`config.mk`:
```
export PLATFORM = asap7
export DESIGN_NAME = usr_burst_shifter
export DESIGN_NICKNAME = d
export VERILOG_FILES = /design/src/rtl/usr_pkg.sv /design/src/rtl/usr_step_logic.sv /design/src/rtl/usr_burst_shifter.sv
export SDC_FILE = /design/constraint.sdc
export NUM_CORES = 1
export LEC_CHECK = 0
export BUFFER_PORTS_ARGS = -buffer_cell BUFx2_ASAP7_75t_R
export CORE_MARGIN = 2.5
export CORE_UTILIZATION = 51
export CORNER = WC
export CTS_CLUSTER_DIAMETER = 20
export CTS_CLUSTER_SIZE = 25
export DETAILED_ROUTE_END_ITERATION = 8
export PLACE_DENSITY = 0.89
export REMOVE_ABC_BUFFERS = 1
export SLEW_MARGIN = 5
export SYNTH_ARGS = -nofsm -noshare
export SYNTH_HDL_FRONTEND = slang
export SYNTH_HIERARCHICAL = 1
export SYNTH_MINIMUM_KEEP_SIZE = 0
export SYNTH_SLANG_ARGS = --single-unit
```
`constraint.sdc`:
```
# times in ps, capacitances in fF
create_clock -name clk -period 425 [get_ports clk]
set_input_delay 63.75 -clock clk [delete_from_list [all_inputs] [get_ports clk]]
set_output_delay 63.75 -clock clk [all_outputs]
set_load 1 [all_outputs]
```
`src/rtl/usr_pkg.sv`:
```
// usr_pkg: shared mode codes, FSM states and helpers for the burst shift register
package usr_pkg;
   localparam logic [2:0] USR_HOLD = 3'd0;
   localparam logic [2:0] USR_SHR  = 3'd1;
   localparam logic [2:0] USR_SHL  = 3'd2;
   localparam logic [2:0] USR_LOAD = 3'd3;
   localparam logic [2:0] USR_ROR  = 3'd4;
   localparam logic [2:0] USR_ROL  = 3'd5;
   localparam logic [2:0] USR_ASR  = 3'd6;
   localparam logic [2:0] USR_CLR  = 3'd7;

   typedef enum logic {ST_IDLE, ST_BURST} usr_state_t;

   // Only the movement modes make sense to repeat; hold/load/clear are single-shot
   function automatic logic is_burstable(input logic [2:0] m);
      return m inside {USR_SHR, USR_SHL, USR_ROR, USR_ROL, USR_ASR};
   endfunction
endpackage

```
`src/rtl/usr_step_logic.sv`:
```
// usr_step_logic: one-step next value of the shift register for a given mode
//   cur  - current register value      mode - operation select
//   din  - parallel load data          sir/sil - serial in for right/left shift
//   nxt  - register value after one step
module usr_step_logic
   import usr_pkg::*;
#(
   parameter int WIDTH = 8
) (
   input  logic [WIDTH-1:0] cur,
   input  logic [2:0]       mode,
   input  logic [WIDTH-1:0] din,
   input  logic             sir,
   input  logic             sil,
   output logic [WIDTH-1:0] nxt
);
   always_comb begin
      nxt = cur;
      case (mode)
         USR_SHR:  nxt = {sir, cur[WIDTH-1:1]};
         USR_SHL:  nxt = {cur[WIDTH-2:0], sil};
         USR_LOAD: nxt = din;
         USR_ROR:  nxt = {cur[0], cur[WIDTH-1:1]};
         USR_ROL:  nxt = {cur[WIDTH-2:0], cur[WIDTH-1]};
         USR_ASR:  nxt = {cur[WIDTH-1], cur[WIDTH-1:1]};
         USR_CLR:  nxt = '0;
         default:  nxt = cur;
      endcase
   end
endmodule

```
`src/rtl/usr_burst_shifter.sv`:
```
// usr_burst_shifter: universal shift register with an autonomous multi-step burst engine
//   clk, reset (async, active low)
//   en, mode, in, sir, sil      - single-step control and data
//   burst_start, burst_len      - start a burst of up to WIDTH steps of mode
//   out, so_right, so_left      - register contents and serial outs
//   busy, done                  - burst running / one-cycle completion pulse
module usr_burst_shifter
   import usr_pkg::*;
#(
   parameter int WIDTH = 8,
   parameter int CNT_W = $clog2(WIDTH+1)
) (
   input  logic             clk,
   input  logic             reset,
   input  logic             en,
   input  logic [2:0]       mode,
   input  logic [WIDTH-1:0] in,
   input  logic             sir,
   input  logic             sil,
   input  logic             burst_start,
   input  logic [CNT_W-1:0] burst_len,
   output logic [WIDTH-1:0] out,
   output logic             so_right,
   output logic             so_left,
   output logic             busy,
   output logic             done
);
   usr_state_t       state, state_n;
   logic [CNT_W-1:0] cnt, cnt_n, len_c;
   logic [2:0]       lmode, lmode_n, step_mode;
   logic [WIDTH-1:0] step_val, out_n;
   logic             done_n, accept;

   assign len_c     = (burst_len > CNT_W'(WIDTH)) ? CNT_W'(WIDTH) : burst_len;
   assign accept    = (state == ST_IDLE) && burst_start && is_burstable(mode);
   assign step_mode = (state == ST_BURST) ? lmode : mode;
   assign busy      = (state == ST_BURST);
   assign so_right  = out[0];
   assign so_left   = out[WIDTH-1];

   usr_step_logic #(.WIDTH(WIDTH)) u_step (
      .cur  (out),
      .mode (step_mode),
      .din  (in),
      .sir  (sir),
      .sil  (sil),
      .nxt  (step_val)
   );

   always_ff @(posedge clk or negedge reset) begin
      if (!reset) begin
         state <= ST_IDLE;
         cnt   <= '0;
         lmode <= USR_HOLD;
      end else begin
         state <= state_n;
         cnt   <= cnt_n;
         lmode <= lmode_n;
      end
   end

   always_comb begin
      state_n = state;
      cnt_n   = cnt;
      lmode_n = lmode;
      if (state == ST_BURST) begin
         cnt_n   = cnt - CNT_W'(1);
         state_n = (cnt == CNT_W'(1)) ? ST_IDLE : ST_BURST;
      end else if (accept && len_c != '0) begin
         state_n = ST_BURST;
         cnt_n   = len_c;
         lmode_n = mode;
      end
   end

   // A non-burstable burst_start swallows en for that cycle as well
   always_comb begin
      out_n  = out;
      done_n = 1'b0;
      if (state == ST_BURST) begin
         out_n  = step_val;
         done_n = (cnt == CNT_W'(1));
      end else if (accept) begin
         done_n = (len_c == '0);
      end else if (!burst_start && en) begin
         out_n = step_val;
      end
   end

   always_ff @(posedge clk or negedge reset) begin
      if (!reset) begin
         out  <= '0;
         done <= 1'b0;
      end else begin
         out  <= out_n;
         done <= done_n;
      end
   end
endmodule
```
# Word-level counts from Yosys, hierarchy flattened

Cells that the tools add are included.

Register bits: 17
Input port bits: 21
Output and inout port bits: 12
Logic and storage cells: 47

Add/sub/neg operators: 1
Magnitude comparators: 1
Equal/unequal tests: 14
Muxes and demuxes: 13
Bitwise gates (word level): 1
Reductions and logical operators: 12

Operators by type and width:

| kind                                                | number |
|---|---|
| case mux 8 bit (7 select lines)                     | 1 |
| two-way mux 8 bit                                   | 3 |
| equality test 3 bit, second input constant          | 7 |
| two-way mux 4 bit                                   | 3 |
| equality test 3 x 2 -> 1 bit, second input constant | 3 |
| equality test 3 x 1 -> 1 bit, second input constant | 2 |
| two-way mux 1 bit                                   | 5 |
| nonzero test 5 bit                                  | 1 |
| equality test 4 x 1 -> 1 bit, second input constant | 1 |
| > comparator 4 bit, second input constant           | 1 |
| logical AND 1 bit                                   | 4 |
| zero test 4 bit                                     | 1 |
| AND reduction 2 bit                                 | 2 |
| nonzero test 2 bit                                  | 2 |
| nonzero test 4 bit                                  | 1 |
| subtractor 4 x 1 -> 4 bit, second input constant    | 1 |
| two-way mux 3 bit                                   | 1 |
| inequality test 2 bit, second input constant        | 1 |
| zero test 1 bit                                     | 1 |
| inverter 1 bit                                      | 1 |

# Logic depth before layout (Yosys ltp)

Gate-level depths: netlist of run 1.

Word-level depth: 6
Gate-level depth with buffers: 10
Depth with buffers taken out: 7

# Hierarchy

Netlist of run 1, hierarchy kept.

By module, submodules not included:

| module            | instances | cells an instance | area an instance (sq um) | sequential area each (sq um) |
|---|---|---|---|---|
| usr_burst_shifter | 1         | 98                | 13.851                   | 6.444 |
| usr_step_logic    | 1         | 83                | 8.077                    | 0.000 |

# Worst setup path after synthesis of run 1

OpenSTA, ideal clock, no wires.

Kind: register -> register
From: register state (netlist: busy)
To: register out[7]
Arrival: 454.4 ps
Data required time: 390.3 ps
Slack: -64.1 ps
Cell stages (with the launch flop): 10
Path buffers: 2
Cells stage by stage: DFFASRHQNx1 -> BUFx2 -> NOR2x1 -> AO21x1 -> INVx2 -> BUFx2 -> AND3x1 -> OA31x2 -> OA21x2 -> AO21x1

Cells in the longest elaborated chain, start to end: 6

Ends and longest elaborated chain:

| what                                        | RTL line                | RTL |
|---|---|---|
| start: declaration                          | usr_burst_shifter.sv:28 | `usr_state_t state, state_n;` |
| start signal: assignment                    | usr_burst_shifter.sv:56 | `state <= state_n;` |
| two-way mux 3 bit *                         | usr_burst_shifter.sv:36 | `assign step_mode = (state == ST_BURST) ? lmode : mode;` |
| net step_mode[1]                            | usr_burst_shifter.sv:30 | `logic [2:0] lmode, lmode_n, step_mode;` |
| equality test 3 bit (tied with other cells) | usr_step_logic.sv:19    | `case (mode)` |
| case mux 8 bit (7 select lines) *           | usr_step_logic.sv:19    |  |
| two-way mux 8 bit                           | usr_burst_shifter.sv:85 | `end else if (!burst_start && en) begin` |
| two-way mux 8 bit                           | usr_burst_shifter.sv:83 | `end else if (accept) begin` |
| two-way mux 8 bit *                         | usr_burst_shifter.sv:80 | `if (state == ST_BURST) begin` |
| net out_n[7]                                | usr_burst_shifter.sv:31 | `logic [WIDTH-1:0] step_val, out_n;` |
| end signal: assignment                      | usr_burst_shifter.sv:95 | `out <= out_n;` |
| end: declaration                            | usr_burst_shifter.sv:22 | `output logic [WIDTH-1:0] out,` |

Mark *: on every way through the listed nets, which the timed path passes. The rest lies on a longest branch. The select of a mux whose other input is x is not followed.
A chain may end at the register's enable or synchronous reset.

# Worst setup path after layout of run 1

From: register state (netlist: busy)
To: register out[3]

The elaborated chain is that of the path after synthesis.

==> results of run 1 <==
sequential cells by signal, indices dropped and copies added (netlist names):
| signal | cells |
|---|---|
| lmode | 3 |
| cnt | 4 |
| out | 8 |
| done | 1 |
| busy | 1 |
final cells by class:
type | count | area [um^2] | area share (%)
clock buffers | 4 | 0.292 | 1.10
inverters | 25 | 1.15 | 4.34
multi-input cells | 121 | 12.4 | 46.8
flip-flops and latches | 17 | 6.44 | 24.3
well taps | 46 | 1.34 | 5.05
tie cells | 17 | 0.744 | 2.80
repair buffers | 52 | 4.14 | 15.6
power by group:
group          internal [mW]  switching (mW)  leakage [nW]  total (mW)
clock                0.00745          0.0108          3.77      0.0183
sequential            0.0645          0.0160          39.7      0.0805
combinational          0.161           0.132           202       0.293
worst max-delay path: cells and delay by family (launching register included):
| kind | cells | cell delay [ps] |
|---|---|---|
| buffers and inverters | 2 | 84 |
| AO/OA/AOI/OAI | 5 | 184 |
| flip-flops | 1 | 102 |
| AND/OR/NAND/NOR | 2 | 32 |
synth_stat cells (all sizes together), types with 2 or more instances:
library cell	count	area share (%)
BUF	17	8.8
AND4	5	2.3
OA21	3	1.4
AND2	4	1.6
OR3	12	4.8
NAND2	6	2.4
AO21	34	14
DFFASRHQN	17	29
AND3	9	3.6
INV	25	5.1
OA211	11	5.9
AOI211	4	3.2
AO221	2	1.4
OAI21	2	1.1
NOR2	17	6.8
OR2	3	1.2
OA22	2	1.3
logic make-up (layout without fill, tap and decap cells):
group,count (synthesis),in the layout
AO/OA/AOI/OAI,61,61
flip-flops,17,17
AND/OR/NAND/NOR,59,59
buffers and inverters,42,81
XOR/XNOR,1,1
other,1,17
stage by stage:
stage | util, % | setup slack (ps) | setup TNS (ps) | area (um^2) | hold WS [ps]
global placement | 63.8 | -21.2 | -126 | 25.7 | 84.5
global route | 65.9 | -16.1 | -79.3 | 26.5 | 1.55
finish | 65.9 | -6.13 | -17.6 | 26.5 | 0.983
floorplan | - | -161 | -1192 | 20.7 | 35.5
detailed placement | 63.8 | -27.6 | -175 | 25.7 | 85.9
CTS | 65.9 | -3.72 | -5.71 | 26.5 | 3.42
path summary, 6_finish.rpt:
kind	startpoint	end	slack, ps
setup reg to reg	busy$_DFF_PN0_	out[3]$_DFFE_PN0P_	-6
setup / recovery	busy$_DFF_PN0_	out[3]$_DFFE_PN0P_	-6
min in group clk	mode[2]	lmode[2]$_DFFE_PN0P_	30
max in group asynchronous	reset	out[3]$_DFFE_PN0P_	387
hold reg to reg	out[2]$_DFFE_PN0P_	out[2]$_DFFE_PN0P_	113
hold / removal	reset	cnt[0]$_DFFE_PN0P_	1
per-layer routing:
layer / GRT usage [%] / share of wire (%) / vias up
M1: - / - / 714
M2: 7.94 / 33 / 917
M3: 8.24 / 50 / 100
M4: 1.74 / 11 / 23
M5: 1.93 / 7.0 / 0
M6: 0 / 0 / 0
M7: 0 / 0 / -
what timing repair did:
action                                  4_1_cts  5_1_grt
gates cloned                                  0        0
setup buffers                                 3        0
hold endpoints to repair                      0        0
gates resized for setup                      13        1
endpoints found under the setup margin        9        8
pin swaps                                     1        2
==> results.yml, run 1 <==
detailed_routing:
  wl_m2_um: 149
  wl_m4_um: 49
  vias: 1754
  via_per_inst: 6.22
  drt_pass1_iterations: 4
  drc_errors: 0
  routed_wl_um: 458
  routedWlPerCell_um: 1.62
  ant_nets: 0
  drt-initial-drc-count: 55
  dr_wl_m3_um: 227
critical_path:
  crit_type: "reg2reg"
  path_cells: "BUFx3, NOR2x1, AO21x2, BUFx2, NAND2x1, OA211x2, AOI211x1, AO21x1, AO21x1"
  cp-start-kind: "register"
  cp_data_required_time_ps: 461
  timing.critical_path.mode_cell: "AO21x1"
  reg2regPathDepth: 9
  critPathSlowestCell: "DFFASRHQNx1"
  cp_max_fo: 6
  crit_path_end_kind: "register"
  arrival_ps: 468
  max_stage_delay_ps: 102
timing:
  period_needed_ps: 431
  finClkSkew_ps: 6.85
  finalCritPeriodShare_pct: 101
  report.final.slew_viol_count: 0
  maxSlewHeadroom_pct: 64.6
  worst_slack_ps: -6.13
  fmax_mhz: 2320
  tightest_slew_ps: 113
  hold_viol: 0
  rsz0062_at_grt: "true"
  finalSetupViolCount: 4
place:
  dp.cells: 275
  gp_congestion: 0.502
  dp_hpwl_um: 379
  io_buffer_count: 32
finish:
  final_cell_mix: "BUFx2 (48), AO21x1 (30), INVx1 (22)"
  num-fill-cells: 228
  final_common_cell: "BUFx2"
  stdcell_count: 282
  nets: 258
  num_antenna_cells: 0
  area_delta_synth_final_pct: 21.0
  layout-drive-gt1-share_pct: 38.6
die:
  dieArea_um2: 134
  die_h_um: 11.6
  coreArea_um2: 40.2
  start_util_pct: 54.5
  rows: 23
  pin_count: 33
  die_x_um: 11.6
synthesis:
  ys_async_sr_fraction_pct: 100
  synthesis.area_um2: 21.9
  synth_comb_area_leader: "compound AO/OA/AOI/OAI gates"
  synth_cells: 181
  synth_ff_type: "DFFASRHQNx1"
  yosys.area_share.simple_pct: 25.2
  synth_warnings: 33
  synth_seq_area_share_pct: 29.4
  syn_avg_cell_area_um2: 0.121
  ys_types: 31
  synth_compound_area_share_pct: 30.5
  synth-xor-area-share_pct: 0.731
  synth-seq-cells: 17
  synth_fa_ha_area_share_pct: 0
clocking:
  cts_root_buf: "BUFx2"
  numCtsBuffers: 3
  cts.sinks: 17
  cts_tree: "done"
  path_clk_slew_ps: 46
  htreeDepth: 1
  clk_latency_ps: 64
  clockBufferDepth: 2
  cts_hold_buf: 0
run_status:
  violations: "negative setup slack"
  run_status: "complete, but fails checks"
pwr:
  peakVddDrop_mv: 4.82
  total_power_mw: 0.392
  powerDensity_mw_per_mm2: 14800
  p_leak_nw: 246
global_route:
  track_usage_pct: 4.07
  grt_max_degree: 19
  grt_pass1_wl_um: 744
  grt_pass1_vias: 1640
  grt_remaining_overflow: 0
flow_run:
  drv_cap: 0
worst_hold_path:
  hp-class: "in2async"
(Power assumes the default switching activity.)
==> run 2: changes to the inputs <==
--- a/config.mk
+++ b/config.mk
@@ -7,12 +7,12 @@
 export LEC_CHECK = 0
 export BUFFER_PORTS_ARGS = -buffer_cell BUFx2_ASAP7_75t_R
 export CORE_MARGIN = 2.5
-export CORE_UTILIZATION = 51
+export CORE_UTILIZATION = 60
 export CORNER = WC
 export CTS_CLUSTER_DIAMETER = 20
 export CTS_CLUSTER_SIZE = 25
 export DETAILED_ROUTE_END_ITERATION = 8
-export PLACE_DENSITY = 0.89
+export PLACE_DENSITY = 0.95
 export REMOVE_ABC_BUFFERS = 1
 export SLEW_MARGIN = 5
 export SYNTH_ARGS = -nofsm -noshare
==> constraint.sdc (replaced) <==
# times in ps, capacitances in fF
create_clock -name clk -period 560 [get_ports clk]
set_input_delay 84 -clock clk [delete_from_list [all_inputs] [get_ports clk]]
set_output_delay 84 -clock clk [all_outputs]
set_load 1 [all_outputs]
==> run 2 against run 1 <==
Effect of this change: the run now ends clean; highest routed layer unchanged; flip-flop and latch count stayed put; fmax is 15% lower; critical path type unchanged; clock skew is 1.1 ps lower.
==> results.yml, run 2 (synthesized netlist as in run 1, its figures left out) <==
critical_path:
  crit_type: "reg2reg"
  timing.critical_path.mode_cell: "AO21x1"
  crit_path_end_kind: "register"
  critPathTopFamily: "compound AO/OA/AOI/OAI gates"
  cp_data_required_time_ps: 604
  arrival_ps: 551
  cp_max_fo: 14
  max_stage_delay_ps: 136
  critPathSlowestCell: "DFFASRHQNx1"
  rr_startpoint: "busy$_DFF_PN0_"
  path_cells: "NOR2x1, AO21x1, INVx1, OA211x2, AOI211x1, AO21x1, AO21x1"
  critPathLaunch: "busy$_DFF_PN0_"
  cp_num_buf_inv: 1
  rrSetupSlack_ps: 53
  cp-start-kind: "register"
timing:
  fmax_mhz: 1970
  finalCritPeriodShare_pct: 90.5
  hold_viol: 0
  finalSetupViolCount: 0
  tightest_slew_ps: 139
  report.final.slew_viol_count: 0
  rsz0062_at_grt: "false"
  finClkSkew_ps: 5.79
  period_needed_ps: 507
  finalHoldWorstSlack_ps: 19.4
  maxSlewHeadroom_pct: 56.6
  setup_tns_ps: 0
detailed_routing:
  vias: 1730
  routedWlPerCell_um: 1.79
  routed_wl_um: 472
  wl_m2_um: 164
  drt-initial-drc-count: 37
  via_per_inst: 6.58
  ant_nets: 0
  drc_errors: 0
  wl_m4_um: 62
  dr_wl_m3_um: 221
  drt_pass1_iterations: 4
flow_run:
  drv_cap: 0
clocking:
  htreeDepth: 1
  clk_latency_ps: 67
  clockBufferDepth: 2
  cts_root_buf: "BUFx2"
  cts_hold_buf: 0
  cts.repair.resized: 0
  cts_tree: "done"
  postCtsSetupBuffers: 0
  cts.sinks: 17
  numCtsBuffers: 3
  path_clk_slew_ps: 51
global_route:
  grt_pass1_vias: 1610
  track_usage_pct: 4.68
  grt_remaining_overflow: 0
  grt_pass1_wl_um: 764
  grt_max_degree: 20
finish:
  layout-drive-gt1-share_pct: 32.6
  multiInputGateArea_um2: 12.4
  nets: 243
  regMostFlops: "out"
  area_delta_synth_final_pct: 14.3
  top_regs: "out x8, cnt x4, lmode x3"
  largest_register_ffs: 8
  num_antenna_cells: 0
  final_common_cell: "BUFx2"
  ff_latch_area_um2: 6.44
  num-fill-cells: 206
  final_cell_mix: "BUFx2 (38), AO21x1 (33), INVx1 (23)"
run_status:
  run_status: "completed"
die:
  rows: 21
  coreArea_um2: 34.0
  dieArea_um2: 122
  die_h_um: 11.0
  start_util_pct: 64.5
  die_x_um: 11.0
  pin_count: 33
pwr:
  peakVddDrop_mv: 2.98
  total_power_mw: 0.282
  powerDensity_mw_per_mm2: 11200
  p_leak_nw: 222
place:
  gp_congestion: 0.488
  io_buffer_count: 32
  dp_hpwl_um: 371
worst_hold_path:
  hp-class: "in2async"
-- run 2: cell count changes in the layout (fill, tap and decap cells not counted), sizes merged --
cell	change
BUF	-15
-- run 2: cell type report --
class / instances / area share, %
multi-input combinational: 121 / 49.4
sequential: 17 / 25.7
timing repair buffer: 37 / 10.9
tap: 42 / 4.89
inverter: 25 / 4.48
tie: 17 / 2.97
clock buffer: 4 / 1.69
-- run 2: per-layer routing --
metal | track usage (%) | part of all wire [%] | vias up
M1 | - | - | 684
M2 | 10.1 | 35 | 872
M3 | 9.24 | 47 | 151
M4 | 1.67 | 13 | 23
M5 | 1.70 | 4.9 | 0
M6 | 0 | 0 | 0
M7 | 0 | 0 | -
-- run 2: final timing paths --
check | end | depth (start not counted)
max in group asynchronous | lmode[0]$_DFFE_PN0P_ | 1
max reg2reg | out[4]$_DFFE_PN0P_ | 7
min | out[6]$_DFFE_PN0P_ | 1
min in group clk | lmode[2]$_DFFE_PN0P_ | 2
min reg2reg | out[0]$_DFFE_PN0P_ | 2
max | out[4]$_DFFE_PN0P_ | 7
-- run 2: worst reg2reg max path: cells and delay by family, from the launching register on --
kind            cells  stage delay [ps]
flops               1              136
compound gates      5              241
buf+inv             1               83
simple gates        1               25
-- run 2: stage by stage --
stage	instances	setup slack (ps)	area, um^2	utilization (%)
floorplan	180	-26.0	20.7	-
global placement	259	67.9	24.6	72.5
detailed placement	259	61.3	24.6	72.5
CTS	263	54.8	25.1	73.7
global route	263	29.6	25.1	73.7
finish	263	53.0	25.1	73.7
-- run 2: power by group --
part | switching (mW) | internal, mW
clock network | 0.00947 | 0.0102
logic | 0.0944 | 0.105
registers | 0.0136 | 0.0489
==> run 3: changes to the inputs <==
--- a/config.mk
+++ b/config.mk
@@ -6,14 +6,12 @@
 export NUM_CORES = 1
 export LEC_CHECK = 0
 export BUFFER_PORTS_ARGS = -buffer_cell BUFx2_ASAP7_75t_R
-export CORE_MARGIN = 2.5
 export CORE_UTILIZATION = 60
 export CORNER = WC
 export CTS_CLUSTER_DIAMETER = 20
 export CTS_CLUSTER_SIZE = 25
 export DETAILED_ROUTE_END_ITERATION = 8
 export PLACE_DENSITY = 0.95
-export REMOVE_ABC_BUFFERS = 1
 export SLEW_MARGIN = 5
 export SYNTH_ARGS = -nofsm -noshare
 export SYNTH_HDL_FRONTEND = slang
==> run 3 against run 2 <==
Effect of this change: flip-flop and latch count stayed put; largest power group unchanged; worst hold slack improved by 0.69 ps; total power shrank 1.9%; setup slack better by 22 ps; combinational power about the same.
==> results.yml, run 3 (synthesized netlist as in run 1, its figures left out) <==
run_status:
  run_status: "completed"
clocking:
  cts_root_buf: "BUFx2"
  htreeDepth: 1
  clk_latency_ps: 66
  postCtsSetupBuffers: 0
  path_clk_slew_ps: 47
  cts_hold_buf: 0
  cts_tree: "done"
  clockBufferDepth: 2
  numCtsBuffers: 3
  cts.repair.resized: 0
  cts.sinks: 17
finish:
  num_antenna_cells: 0
  area_delta_synth_final_pct: 13.8
  num-fill-cells: 201
  largest_register_ffs: 8
  nets: 243
  layout-drive-gt1-share_pct: 32.6
  stdcell_count: 265
  top_regs: "out x8, cnt x4, lmode x3"
  final_cell_mix: "BUFx2 (41), AO21x1 (33), INVx1 (23)"
  regMostFlops: "out"
  final_common_cell: "BUFx2"
die:
  rows: 22
  die_h_um: 8.05
  pin_count: 33
  start_util_pct: 61.6
  coreArea_um2: 35.6
  dieArea_um2: 64.7
  die_x_um: 8.05
timing:
  tightest_slew_ps: 207
  report.final.slew_viol_count: 0
  hold_viol: 0
  period_needed_ps: 485
  finalSetupViolCount: 0
  rsz0062_at_grt: "false"
  finClkSkew_ps: 6.28
  maxSlewHeadroom_pct: 35.4
  finalCritPeriodShare_pct: 86.6
  fmax_mhz: 2060
  setup_tns_ps: 0
critical_path:
  crit_type: "reg2reg"
  cp_data_required_time_ps: 621
  reg2regPathDepth: 7
  cp-start-kind: "register"
  max_stage_delay_ps: 118
  crit_path_end_kind: "register"
  path_cells: "BUFx2, NOR2x1, AO21x1, BUFx2, OR3x1, OA211x2, AO21x1"
  rr_startpoint: "busy$_DFF_PN0_"
  rrSetupSlack_ps: 75
  critPathSlowestCell: "DFFASRHQNx1"
  cp_max_fo: 13
  r2r-end: "out[1]$_DFFE_PN0P_"
  arrival_ps: 546
detailed_routing:
  drt-initial-drc-count: 56
  ant_nets: 0
  routed_wl_um: 396
  drt_pass1_iterations: 2
  wl_m4_um: 46
  drc_errors: 0
  vias: 1742
  via_per_inst: 6.57
  dr_wl_m3_um: 182
  routedWlPerCell_um: 1.49
  wl_m2_um: 142
place:
  io_buffer_count: 32
  dp_hpwl_um: 298
  dp.cells: 261
  gp_congestion: 0.478
global_route:
  track_usage_pct: 7.90
  grt_pass1_wl_um: 670
  grt_pass1_vias: 1638
  grt_remaining_overflow: 0
  grt_max_degree: 20
worst_hold_path:
  hp-class: "in2async"
pwr:
  total_power_mw: 0.276
  peakVddDrop_mv: 2.95
  p_leak_nw: 218
  powerDensity_mw_per_mm2: 11100
flow_run:
  drv_cap: 0
-- run 3: changes by cell type in the layout (fill, tap and decap cells not counted) --
cell	before	now
BUFx10	1	0
BUFx2	38	41
BUFx3	2	0
-- run 3: power by group --
part	switching, mW	internal, mW
Sequential	0.0130	0.0489
Clock	0.00868	0.00565
Combinational	0.0953	0.105
-- run 3: through the flow --
stage,utilization (%),worst slack (ps),area (um^2),hold WS [ps]
4_1_cts,70.1,78.3,25.0,21.0
2_1_floorplan,-,70.9,22.6,55.8
6_report,70.1,75.0,25.0,20.1
5_1_grt,70.1,62.9,25.0,19.8
3_5_place_dp,69.3,85.4,24.7,106
3_3_place_gp,69.3,92.1,24.7,106
-- run 3: final cells by class --
type	instances	area, um^2	area share (%)
clock buffer	4	0.292	1.17
inverter	25	1.12	4.50
multi-input combinational	121	12.4	49.6
sequential	17	6.44	25.8
tap	44	1.28	5.14
tie	17	0.744	2.98
timing repair buffer	37	2.70	10.8
-- run 3: worst max-delay path by stage --
| stage | startpoint | to | slack [ps] | depth (start not counted) |
|---|---|---|---|---|
| after global routing | busy$_DFF_PN0_ | out[1]$_DFFE_PN0P_ | 63 | 7 |
| final | busy$_DFF_PN0_ | out[1]$_DFFE_PN0P_ | 75 | 7 |
| after CTS | busy$_DFF_PN0_ | out[1]$_DFFE_PN0P_ | 78 | 7 |
| after global placement | busy$_DFF_PN0_ | out[2]$_DFFE_PN0P_ | 92 | 7 |
| after detailed placement | busy$_DFF_PN0_ | out[2]$_DFFE_PN0P_ | 85 | 7 |
| after floorplan | busy$_DFF_PN0_ | out[7]$_DFFE_PN0P_ | 71 | 9 |
-- run 3: critical path: cells and delay by family (launching register included) --
| family | cells | cell delay, ps |
|---|---|---|
| buffers and inverters | 2 | 135 |
| and+or+nand+nor | 2 | 79 |
| DFF | 1 | 118 |
| AOI/OAI and AO/OA | 3 | 145 |
-- run 3: metal layers --
metal	share of wire (%)	up-vias	GRT usage, %
M7	0	-	0
M6	0	0	0
M5	6.3	0	4.56
M4	12	25	2.14
M3	46	110	15.0
M2	36	923	17.3
M1	-	684	-
